--- config.mk ---
export PLATFORM = ihp-sg13g2
export DESIGN_NAME = if_stage_flat
export DESIGN_NICKNAME = d
export VERILOG_FILES = /design/src/rtl/if_stage_if.sv /design/src/rtl/if_stage.sv /design/src/flat_wrapper.sv
export SDC_FILE = /design/constraint.sdc
export NUM_CORES = 1
export LEC_CHECK = 0
export ABC_CLOCK_PERIOD_IN_PS = 2550
export BUFFER_PORTS_ARGS = -buffer_cell sg13g2_buf_2
export CORE_MARGIN = 18
export CORE_UTILIZATION = 30
export DETAILED_ROUTE_END_ITERATION = 8
export MAX_ROUTING_LAYER = Metal4
export SYNTH_ARGS = -nofsm -noshare
export SYNTH_HDL_FRONTEND = slang
export SYNTH_SLANG_ARGS = --single-unit
--- constraint.sdc ---
create_clock -name clk -period 2.55 [get_ports clk]
set_clock_uncertainty 0.1 [all_clocks]
set_input_delay 0.765 -clock clk [delete_from_list [all_inputs] [get_ports clk]]
set_output_delay 0.765 -clock clk [all_outputs]
set_load 0.02 [all_outputs]
--- src/rtl/if_stage_if.sv ---
// Fetch-stage bundle: hazard/redirect controls, instruction memory handshake, IF/ID register outputs.
// The stage connects through the master modport, its environment through the slave modport.
interface if_stage_if;
  logic        PCWrite;
  logic        IFIDWrite;
  logic        branch_taken;
  logic [31:0] branch_target;
  logic        imem_req;
  logic [31:0] imem_addr;
  logic [31:0] imem_rdata;
  logic        imem_ready;
  logic [31:0] ifid_pc;
  logic [31:0] ifid_ins;
  logic        ifid_valid;

  modport master (
    input  PCWrite, IFIDWrite, branch_taken, branch_target, imem_rdata, imem_ready,
    output imem_req, imem_addr, ifid_pc, ifid_ins, ifid_valid
  );

  modport slave (
    output PCWrite, IFIDWrite, branch_taken, branch_target, imem_rdata, imem_ready,
    input  imem_req, imem_addr, ifid_pc, ifid_ins, ifid_valid
  );
endinterface

--- src/rtl/if_stage.sv ---
// RV32I fetch stage: PC, instruction memory request, one-entry stall buffer, IF/ID register; 1-cycle fetch-to-IF/ID.
// Stalls (PCWrite/IFIDWrite low) park a returned instruction in the buffer and drop the request; a branch flush overrides.
module if_stage #(
  parameter logic [31:0] RESET_PC = 32'h0000_0000,
  parameter logic [31:0] NOP_INS  = 32'h0000_0013
) (
  input  logic       clk,
  input  logic       rst_n,
  if_stage_if.master bus
);

  typedef enum logic {WAIT, BUF} state_t;

  state_t      state;
  logic [31:0] pc;
  logic [31:0] buf_ins;
  logic        req;
  logic [31:0] ifid_pc;
  logic [31:0] ifid_ins;
  logic        ifid_valid;

  logic        go;
  logic        avail;
  logic [31:0] ins;

  // A mismatched PCWrite/IFIDWrite pair is conservatively a stall.
  assign go    = bus.PCWrite & bus.IFIDWrite;
  assign avail = (state == BUF) | (req & bus.imem_ready);
  assign ins   = (state == BUF) ? buf_ins : bus.imem_rdata;

  always_ff @(posedge clk or negedge rst_n) begin
    if (!rst_n) begin
      pc         <= RESET_PC;
      state      <= WAIT;
      buf_ins    <= 32'h0;
      req        <= 1'b0;
      ifid_pc    <= 32'h0;
      ifid_ins   <= NOP_INS;
      ifid_valid <= 1'b0;
    end else if (bus.branch_taken) begin
      pc         <= bus.branch_target;
      state      <= WAIT;
      req        <= 1'b1;
      ifid_pc    <= 32'h0;
      ifid_ins   <= NOP_INS;
      ifid_valid <= 1'b0;
    end else if (avail && go) begin
      pc         <= pc + 32'd4;
      state      <= WAIT;
      req        <= 1'b1;
      ifid_pc    <= pc;
      ifid_ins   <= ins;
      ifid_valid <= 1'b1;
    end else if (avail) begin
      // Park the returned instruction; in BUF everything simply holds.
      if (state == WAIT) begin
        buf_ins <= bus.imem_rdata;
        state   <= BUF;
        req     <= 1'b0;
      end
    end else begin
      req <= 1'b1;
      if (bus.IFIDWrite) begin
        ifid_pc    <= pc;
        ifid_ins   <= NOP_INS;
        ifid_valid <= 1'b0;
      end
    end
  end

  assign bus.imem_req   = req;
  assign bus.imem_addr  = pc;
  assign bus.ifid_pc    = ifid_pc;
  assign bus.ifid_ins   = ifid_ins;
  assign bus.ifid_valid = ifid_valid;

endmodule

--- src/flat_wrapper.sv ---
// flat-port wrapper written by rule: the top's interface ports become plain ports
module if_stage_flat 
#(
  parameter logic [31:0] RESET_PC = 32'h0000_0000,
  parameter logic [31:0] NOP_INS  = 32'h0000_0013
)
  (clk, rst_n, bus_PCWrite, bus_IFIDWrite, bus_branch_taken, bus_branch_target, bus_imem_rdata, bus_imem_ready, bus_imem_req, bus_imem_addr, bus_ifid_pc, bus_ifid_ins, bus_ifid_valid);
  if_stage_if bus_i ();
  input  logic clk;
  input  logic rst_n;
  input wire logic [$bits(bus_i.PCWrite)-1:0] bus_PCWrite;
  input wire logic [$bits(bus_i.IFIDWrite)-1:0] bus_IFIDWrite;
  input wire logic [$bits(bus_i.branch_taken)-1:0] bus_branch_taken;
  input wire logic [$bits(bus_i.branch_target)-1:0] bus_branch_target;
  input wire logic [$bits(bus_i.imem_rdata)-1:0] bus_imem_rdata;
  input wire logic [$bits(bus_i.imem_ready)-1:0] bus_imem_ready;
  output wire logic [$bits(bus_i.imem_req)-1:0] bus_imem_req;
  output wire logic [$bits(bus_i.imem_addr)-1:0] bus_imem_addr;
  output wire logic [$bits(bus_i.ifid_pc)-1:0] bus_ifid_pc;
  output wire logic [$bits(bus_i.ifid_ins)-1:0] bus_ifid_ins;
  output wire logic [$bits(bus_i.ifid_valid)-1:0] bus_ifid_valid;
  assign bus_i.PCWrite = bus_PCWrite;
  assign bus_i.IFIDWrite = bus_IFIDWrite;
  assign bus_i.branch_taken = bus_branch_taken;
  assign bus_i.branch_target = bus_branch_target;
  assign bus_i.imem_rdata = bus_imem_rdata;
  assign bus_i.imem_ready = bus_imem_ready;
  assign bus_imem_req = bus_i.imem_req;
  assign bus_imem_addr = bus_i.imem_addr;
  assign bus_ifid_pc = bus_i.ifid_pc;
  assign bus_ifid_ins = bus_i.ifid_ins;
  assign bus_ifid_valid = bus_i.ifid_valid;
  if_stage #(.RESET_PC(RESET_PC), .NOP_INS(NOP_INS)) u_core (.clk(clk), .rst_n(rst_n), .bus(bus_i));
endmodule
After elaboration in Yosys (flattened, before gate mapping)
Index checks and enable logic that the tools add are counted.

word-level totals
  input port bits = 70
  output and inout port bits = 98
  word-level logic and storage cells = 43
  bits in registers = 131

cells by class
  muxes and demuxes = 22
  eq/ne operators = 2
  bitwise operators = 5
  reduce and logical (&&, ||, !) cells = 6
  $add $sub $neg = 1

operators by type and width
  kind                     count
  $mux W32                 11
  $add A32 B3 Y32 const B  1
  $mux W1                  11
  $reduce_bool A3 Y1       2
  $ne A4 B4 Y1 const B     1
  $ne A3 B3 Y1 const B     1
  $reduce_and A3 Y1        1
  $and A1 B1 Y1            2
  $not A1 Y1               2
  $reduce_and A2 Y1        1
  $reduce_bool A2 Y1       1
  $logic_and A1 B1 Y1      1
  $or A1 B1 Y1             1

Depth between registers and ports, before layout
Gate-level depths: netlist of the first run.

  word-level depth = 5
  depth in mapped cells = 7
  mapped depth without buffers = 5

Worst setup path before layout of the first run
OpenSTA, ideal clock, no wires.

  path kind = input-to-reg
  start = input port bus_imem_ready
  end = register u_core.buf_ins[10]
  data required time = 2328 ps
  setup time = 122 ps
  data arrival time = 1541 ps
  path buffers = 1
  path slack = 787 ps
  stages = 5
  cells stage by stage = a21oi_2 > nor2_2 > nor4_2 > buf_8 > mux2_1

between the ends
  cells in the longest elaborated chain, start to end = 5

ends and longest elaborated chain
  item                           line                RTL
  start, declared                flat_wrapper.sv:16  input wire logic [$bits(bus_i.imem_ready)-1:0] bus_imem_ready;
  $and A1 B1 Y1 *                if_stage.sv:28      assign avail = (state == BUF) | (req & bus.imem_ready);
  $or A1 B1 Y1 *                 if_stage.sv:28
  $logic_and A1 B1 Y1            if_stage.sv:47      end else if (avail && go) begin
  $not A1 Y1 (no line)           -
  $reduce_and A3 Y1 (no line) *  -
  end signal, assigned           if_stage.sv:57      buf_ins <= bus.imem_rdata;
  end, declared                  if_stage.sv:16      logic [31:0] buf_ins;

Every way passes the cells marked *; elsewhere a longest branch is shown, timed or not.
A chain may end at the register's enable or synchronous reset.

Worst setup path after layout of the first run
  start = register u_core.pc[9], in the netlist u_core.bus.imem_addr[9]
  end = register u_core.pc[24], in the netlist u_core.bus.imem_addr[24]

between the ends
  cells in the longest elaborated chain, start to end = 3

ends and longest elaborated chain
  item                    line            RTL
  start, declared         if_stage.sv:15  logic [31:0] pc;
  start signal, assigned  if_stage.sv:41  pc <= bus.branch_target;
  start signal, assigned  if_stage.sv:48  pc <= pc + 32'd4;
  $add A32 B3 Y32         if_stage.sv:48
  $mux W32                if_stage.sv:47
  $mux W32                if_stage.sv:40  end else if (bus.branch_taken) begin

Every way passes these cells. The select of a mux whose other input is x is not followed.

==> impl_metrics.csv, run 1 <==
group,metric,value,unit
critical_path,r2r_cells,6,
global_route,grt_start_max_net_pins,17,
critical_path,end_kind,"flip-flop",
final_layout,final_cell_mix,"buf_2, dfrbpq_1, buf_1",
synthesis,synthDistinctLibCells,27,
die,die_x,229,um
global_route,grt_pass1_vias,5249,
clocking,cts_tree,"built",
clocking,clk_path_buf_depth,3,
timing,finalCritPeriodShare,68.2,%
die,core_area,36400,um^2
critical_path,reg2reg_from,"u_core.bus.imem_addr[9]$_DFFE_PN0P_",
critical_path,crit_required,2.71,ns
timing,drv_fanout,1,
pwr,p_int,5250,uW
die,dieArea,52400,um^2
clocking,root_buffer,"buf_8",
synthesis,syn_inst,556,
pwr,p_leak,1.48,uW
clocking,numCtsBuffers,49,
final_layout,antenna_cells,0,
place,pre_cts_ws,0.426,ns
drt,vias,4740,
timing,hold_ws,0.177,ns
timing,hold_viol,0,
critical_path,worstPathArrival,1.90,ns
clocking,htreeDepth,5,
drt,drt_pass1_iterations,4,
place,port_buffers,167,
hold_path,min_to,"u_core.bus.ifid_pc[3]$_DFFE_PN0P_",
timing,drv_slew,0,
timing,grt_setup_unrepaired,"no",
timing,setup_viol,0,
global_route,grt_antenna_before_repair,0,
place,place_congestion,0.669,
synthesis,synth.avg_cell_area,20.1,um^2
critical_path,critical_path.max_fanout,7,
timing,period_needed,1.74,ns
synthesis,synth_area,11200,um^2
timing,relSlewSlack,76.2,%
synthesis,synth.largest_area_cell,"dfrbpq_1",
critical_path,regToRegSetupSlack,0.81,ns
drt,drt-initial-drc-count,247,
timing,tns,0,ns
run,maxCapViolations,0,
final_layout,layout-drive-gt1-share,28.3,%
pwr,worst_ir_drop_vdd,5.49,mV
die,top_level_ports,168,
clocking,postCtsSetupBuffers,0,
drt,drc,0,
pwr,switching_share,18.2,%
hold_path,hold_start,"u_core.bus.ifid_pc[3]$_DFFE_PN0P_",
synthesis,synth-seq-cells,131,
synthesis,synth_nets,626,
timing,max_freq,575,MHz
hold_path,hold_depth,2,
pwr,power-per-cell-area,449,nW/um^2
die,taps,0,
place,dpl_cell_area,12800,um^2
clocking,cts.sinks,131,
clocking,clk_pin_slew,0.02,ns
critical_path,reg2reg_to,"u_core.bus.imem_addr[24]$_DFFE_PN0P_",
hold_path,hp-class,"reg -> reg",
pwr,p_sw,1170,uW
synthesis,synthTopCellsByArea,"dfrbpq_1, mux2_1, o21ai_1, nand2_1, a22oi_1",
die,initial_core_util,30.7,%
pwr,clock_power_share,41.0,%
timing,setup_ws,0.810,ns
pwr,finalPower,6410,uW
drt,avgRoutedWirePerCell,30.2,um
global_route,grt_pass1_wl,37.0,mm
global_route,overflow,0,
place,dp_hpwl,19.0,mm
drt,final_antenna_net_count,0,
final_layout,layout_commonest_cell,"buf_2",
die,floorplan.rows,50,
timing,tightest_slew,0.597,ns
die,die_h,229,um
drt,wl,24.6,mm
pwr,seq_power_share,50.0,%
critical_path,startpoint_type,"flip-flop",
synthesis,ys_seq_area_share,57.5,%
pwr,combinationalPowerShare,9.0,%
clocking,post_cts_resized,0,
synthesis,netlist.area_leader.share,57.5,%
synthesis,synth_warnings,1,
clocking,hold_buffers,0,
final_layout,area_growth,28.0,%
final_layout,fin_nets,881,
global_route,grt_usage,8.64,%
status,status,"finished with violations",
final_layout,fin_area,14300,um^2
clocking,clock_latency,0.38,ns
status,violations,"max-fanout violations",
critical_path,path_class,"reg -> reg",
drt,drt-vias-per-instance,5.84,
state kept, by name (all words and copies together), names as in the netlist:
register               count
u_core.bus.ifid_valid      1
u_core.buf_ins            32
u_core.bus.imem_req        1
u_core.state               1
u_core.bus.imem_addr      32
u_core.bus.ifid_pc        32
u_core.bus.ifid_ins       32
synth_stat cells, drive strengths merged:
cell type	instances
inv	39
nor3	14
nand2b	29
and3	3
a22oi	32
xnor2	20
o21ai	57
nand2	67
dfrbpq	131
nand4	4
xor2	10
a21o	8
nor2	3
and4	5
nand3	10
nor2b	3
mux2	66
buf	40
and2	4
a21oi	1
nor4	10
cell type report:
class,count,area (um^2)
clock buffer,49,1500
clock inverter,3,16.3
fill,2244,22100
inverter,39,212
multi-input combinational,346,4000
sequential,131,6420
timing repair buffer,244,2130
routing by layer:
metal,wire [um],track usage (%),share of wire [%],vias up
Metal1,-,-,-,2522
Metal2,12000,14.2,49,2169
Metal3,12100,11.0,49,49
Metal4,464,0.192,1.9,0
Metal5,0,-,0,-
power by group through the flow:
stage	Clock, uW	Combinational, uW	Sequential (uW)
3_3_place_gp	0	577	3220
6_report	2630	576	3210
4_1_cts	2660	587	3210
3_5_place_dp	0	582	3230
2_1_floorplan	0	311	3260
5_1_grt	2790	632	3230
worst max-delay path by stage:
stage                                              startpoint                              endpoint  slack (ns)  depth (start not counted)
after global placement                         bus_imem_ready   u_core.bus.ifid_ins[16]$_DFFE_PN0P_        0.46                          8
after global routing      u_core.bus.imem_addr[9]$_DFFE_PN0P_  u_core.bus.imem_addr[30]$_DFFE_PN0P_        0.60                          5
after floorplan                                bus_imem_ready        u_core.buf_ins[10]$_DFFE_PN0P_        0.79                          5
final                     u_core.bus.imem_addr[9]$_DFFE_PN0P_  u_core.bus.imem_addr[24]$_DFFE_PN0P_        0.81                          6
after detailed placement                       bus_imem_ready    u_core.bus.ifid_pc[30]$_DFFE_PN0P_        0.43                          8
after CTS                 u_core.bus.imem_addr[9]$_DFFE_PN0P_  u_core.bus.imem_addr[24]$_DFFE_PN0P_        0.79                          6
kinds of logic after synthesis:
family | after synthesis | share of synthesized area, %
and+or+nand+nor | 152 | 12.4
DFF | 131 | 57.5
AOI/OAI and AO/OA | 98 | 8.79
buffers and inverters | 79 | 6.60
muxes | 66 | 10.7
xor gates and xnor gates | 30 | 3.90
worst max-delay path, cell delays in order (launching register included):
cell	delay (ns)
dfrbpq_1	0.25
and4_1	0.22
nand4_1	0.51
buf_1	0.20
nor3_1	0.14
xnor2_1	0.13
o21ai_1	0.07
through the flow:
stage,instances,utilization (%)
global route,812,39.3
CTS,812,39.3
finish,812,39.3
floorplan,556,-
detailed placement,760,35.1
global placement,760,35.1
No activity file was read; power rests on OpenSTA's default activity.
==> inputs of run 2 (changes only) <==
- ABC_CLOCK_PERIOD_IN_PS: 2550 -> 1700
- clock period: 2.55 -> 1.7 ns (I/O delays scaled with it)
==> impl_metrics.csv, run 2 (same netlist as run 1, synthesis figures left out) <==
group,metric,value,unit
die,floorplan.rows,50,
clocking,numCtsBuffers,49,
timing,period_needed,1.43,ns
critical_path,path_class,"reg -> reg",
status,status,"finished with violations",
timing,hold_viol,0,
final_layout,fillers,2242,
critical_path,cp-startpoint,"u_core.bus.imem_addr[16]$_DFFE_PN0P_",
clocking,post_cts_resized,0,
die,core_area,36400,um^2
timing,drv_slew,0,
final_layout,area_growth,29.0,%
place,dp_hpwl,19.1,mm
pwr,finalPower,9610,uW
critical_path,crit_required,1.84,ns
clocking,cts.sinks,131,
clocking,root_buffer,"buf_8",
place,post-place-cells,768,
critical_path,regToRegSetupSlack,0.27,ns
timing,hold_ws,0.177,ns
critical_path,worstPathArrival,1.57,ns
place,port_buffers,167,
timing,relSlewSlack,89.8,%
final_layout,fin_nets,889,
critical_path,end_kind,"flip-flop",
critical_path,reg2reg_to,"u_core.bus.imem_addr[25]$_DFFE_PN0P_",
drt,avgRoutedWirePerCell,30.2,um
timing,tightest_slew,0.255,ns
timing,max_freq,700,MHz
clocking,clk_pin_slew,0.03,ns
drt,wl,24.7,mm
run,maxCapViolations,0,
timing,drv_fanout,1,
global_route,overflow,0,
global_route,grt_start_max_net_pins,17,
critical_path,critPathCapture,"u_core.bus.imem_addr[25]$_DFFE_PN0P_",
die,taps,0,
final_layout,layout-drive-gt1-share,29.9,%
clocking,htreeDepth,5,
global_route,grt_antenna_before_repair,0,
hold_path,hp-class,"reg -> reg",
critical_path,r2r_cells,7,
timing,tns,0,ns
die,initial_core_util,30.7,%
global_route,grt_pass1_wl,37.2,mm
clocking,cts_tree,"built",
clocking,clock_latency,0.37,ns
final_layout,post-route-util,39.6,%
critical_path,startpoint_type,"flip-flop",
die,dieArea,52400,um^2
critical_path,reg2reg_from,"u_core.bus.imem_addr[16]$_DFFE_PN0P_",
timing,finalCritPeriodShare,84.1,%
timing,setup_viol,0,
pwr,worst_ir_drop_vdd,8.29,mV
pwr,power-per-cell-area,668,nW/um^2
die,die_h,229,um
timing,grt_setup_unrepaired,"no",
drt,vias,4692,
critical_path,critical_path.max_fanout,7,
pwr,p_leak,1.48,uW
final_layout,final_cell_mix,"buf_2, dfrbpq_1, nand2_1",
drt,drt_pass1_iterations,4,
drt,drt-vias-per-instance,5.72,
final_layout,layout_commonest_cell,"buf_2",
final_layout,layout.cells.non_filler,820,
clocking,hold_buffers,0,
global_route,grt_usage,8.74,%
status,violations,"max-fanout violations",
die,die_x,229,um
clocking,postCtsSetupBuffers,0,
global_route,grt_pass1_vias,5246,
drt,drt-initial-drc-count,178,
die,top_level_ports,168,
final_layout,antenna_cells,0,
clocking,clk_path_buf_depth,3,
drt,final_antenna_net_count,0,
place,place_congestion,0.662,
drt,drc,0,
run 2: metrics by stage:
| step | setup WS [ns] | area, um^2 |
|---|---|---|
| 3_3_place_gp | 0.0761 | 12900 |
| 3_5_place_dp | 0.0316 | 12900 |
| 4_1_cts | 0.255 | 14400 |
| 5_1_grt | 0.115 | 14400 |
| 6_report | 0.271 | 14400 |
| 2_1_floorplan | 0.192 | 11200 |
run 2: worst max-delay path: stages, from the launching register on:
cell	delay, ns
dfrbpq_1	0.24
and4_1	0.23
nand4_1	0.12
buf_1	0.19
buf_1	0.13
nor3_1	0.12
xnor2_1	0.11
o21ai_1	0.06
run 2: worst min path at each step:
| stage | from | to | slack [ns] | cells after the start |
|---|---|---|---|---|
| 3_5_place_dp | u_core.bus.ifid_pc[12]$_DFFE_PN0P_ | u_core.bus.ifid_pc[12]$_DFFE_PN0P_ | 0.18 | 2 |
| 5_1_grt | bus_branch_target[2] | u_core.bus.imem_addr[2]$_DFFE_PN0P_ | 0.14 | 3 |
| 3_3_place_gp | u_core.bus.ifid_pc[19]$_DFFE_PN0P_ | u_core.bus.ifid_pc[19]$_DFFE_PN0P_ | 0.17 | 2 |
| 2_1_floorplan | u_core.bus.ifid_ins[0]$_DFFE_PN1P_ | u_core.bus.ifid_ins[0]$_DFFE_PN1P_ | 0.19 | 2 |
| 4_1_cts | bus_branch_target[2] | u_core.bus.imem_addr[2]$_DFFE_PN0P_ | 0.18 | 3 |
| 6_report | u_core.bus.ifid_pc[8]$_DFFE_PN0P_ | u_core.bus.ifid_pc[8]$_DFFE_PN0P_ | 0.18 | 2 |
run 2: routing by layer:
metal   GRT usage (%)  routed length, um  vias up
Metal4         0.0418                118        0
Metal2           14.5              12500     2136
Metal3           11.0              12100       20
Metal5              -                  0        -
Metal1              -                  -     2536
run 2: final cells by class:
cell class / instances / area [um^2] / area share [%]
sequential: 131 / 6420 / 44.6
multi-input combinational: 346 / 4000 / 27.8
timing repair buffer: 252 / 2240 / 15.6
clock buffer: 49 / 1500 / 10.5
inverter: 39 / 212 / 1.48
clock inverter: 3 / 16.3 / 0.113
run 2: power by group:
| group | internal [uW] | switching (uW) | total, uW |
|---|---|---|---|
| Sequential | 4640 | 166 | 4810 |
| Clock | 2790 | 1140 | 3930 |
| Combinational | 442 | 434 | 876 |
| Total | 7880 | 1740 | 9610 |
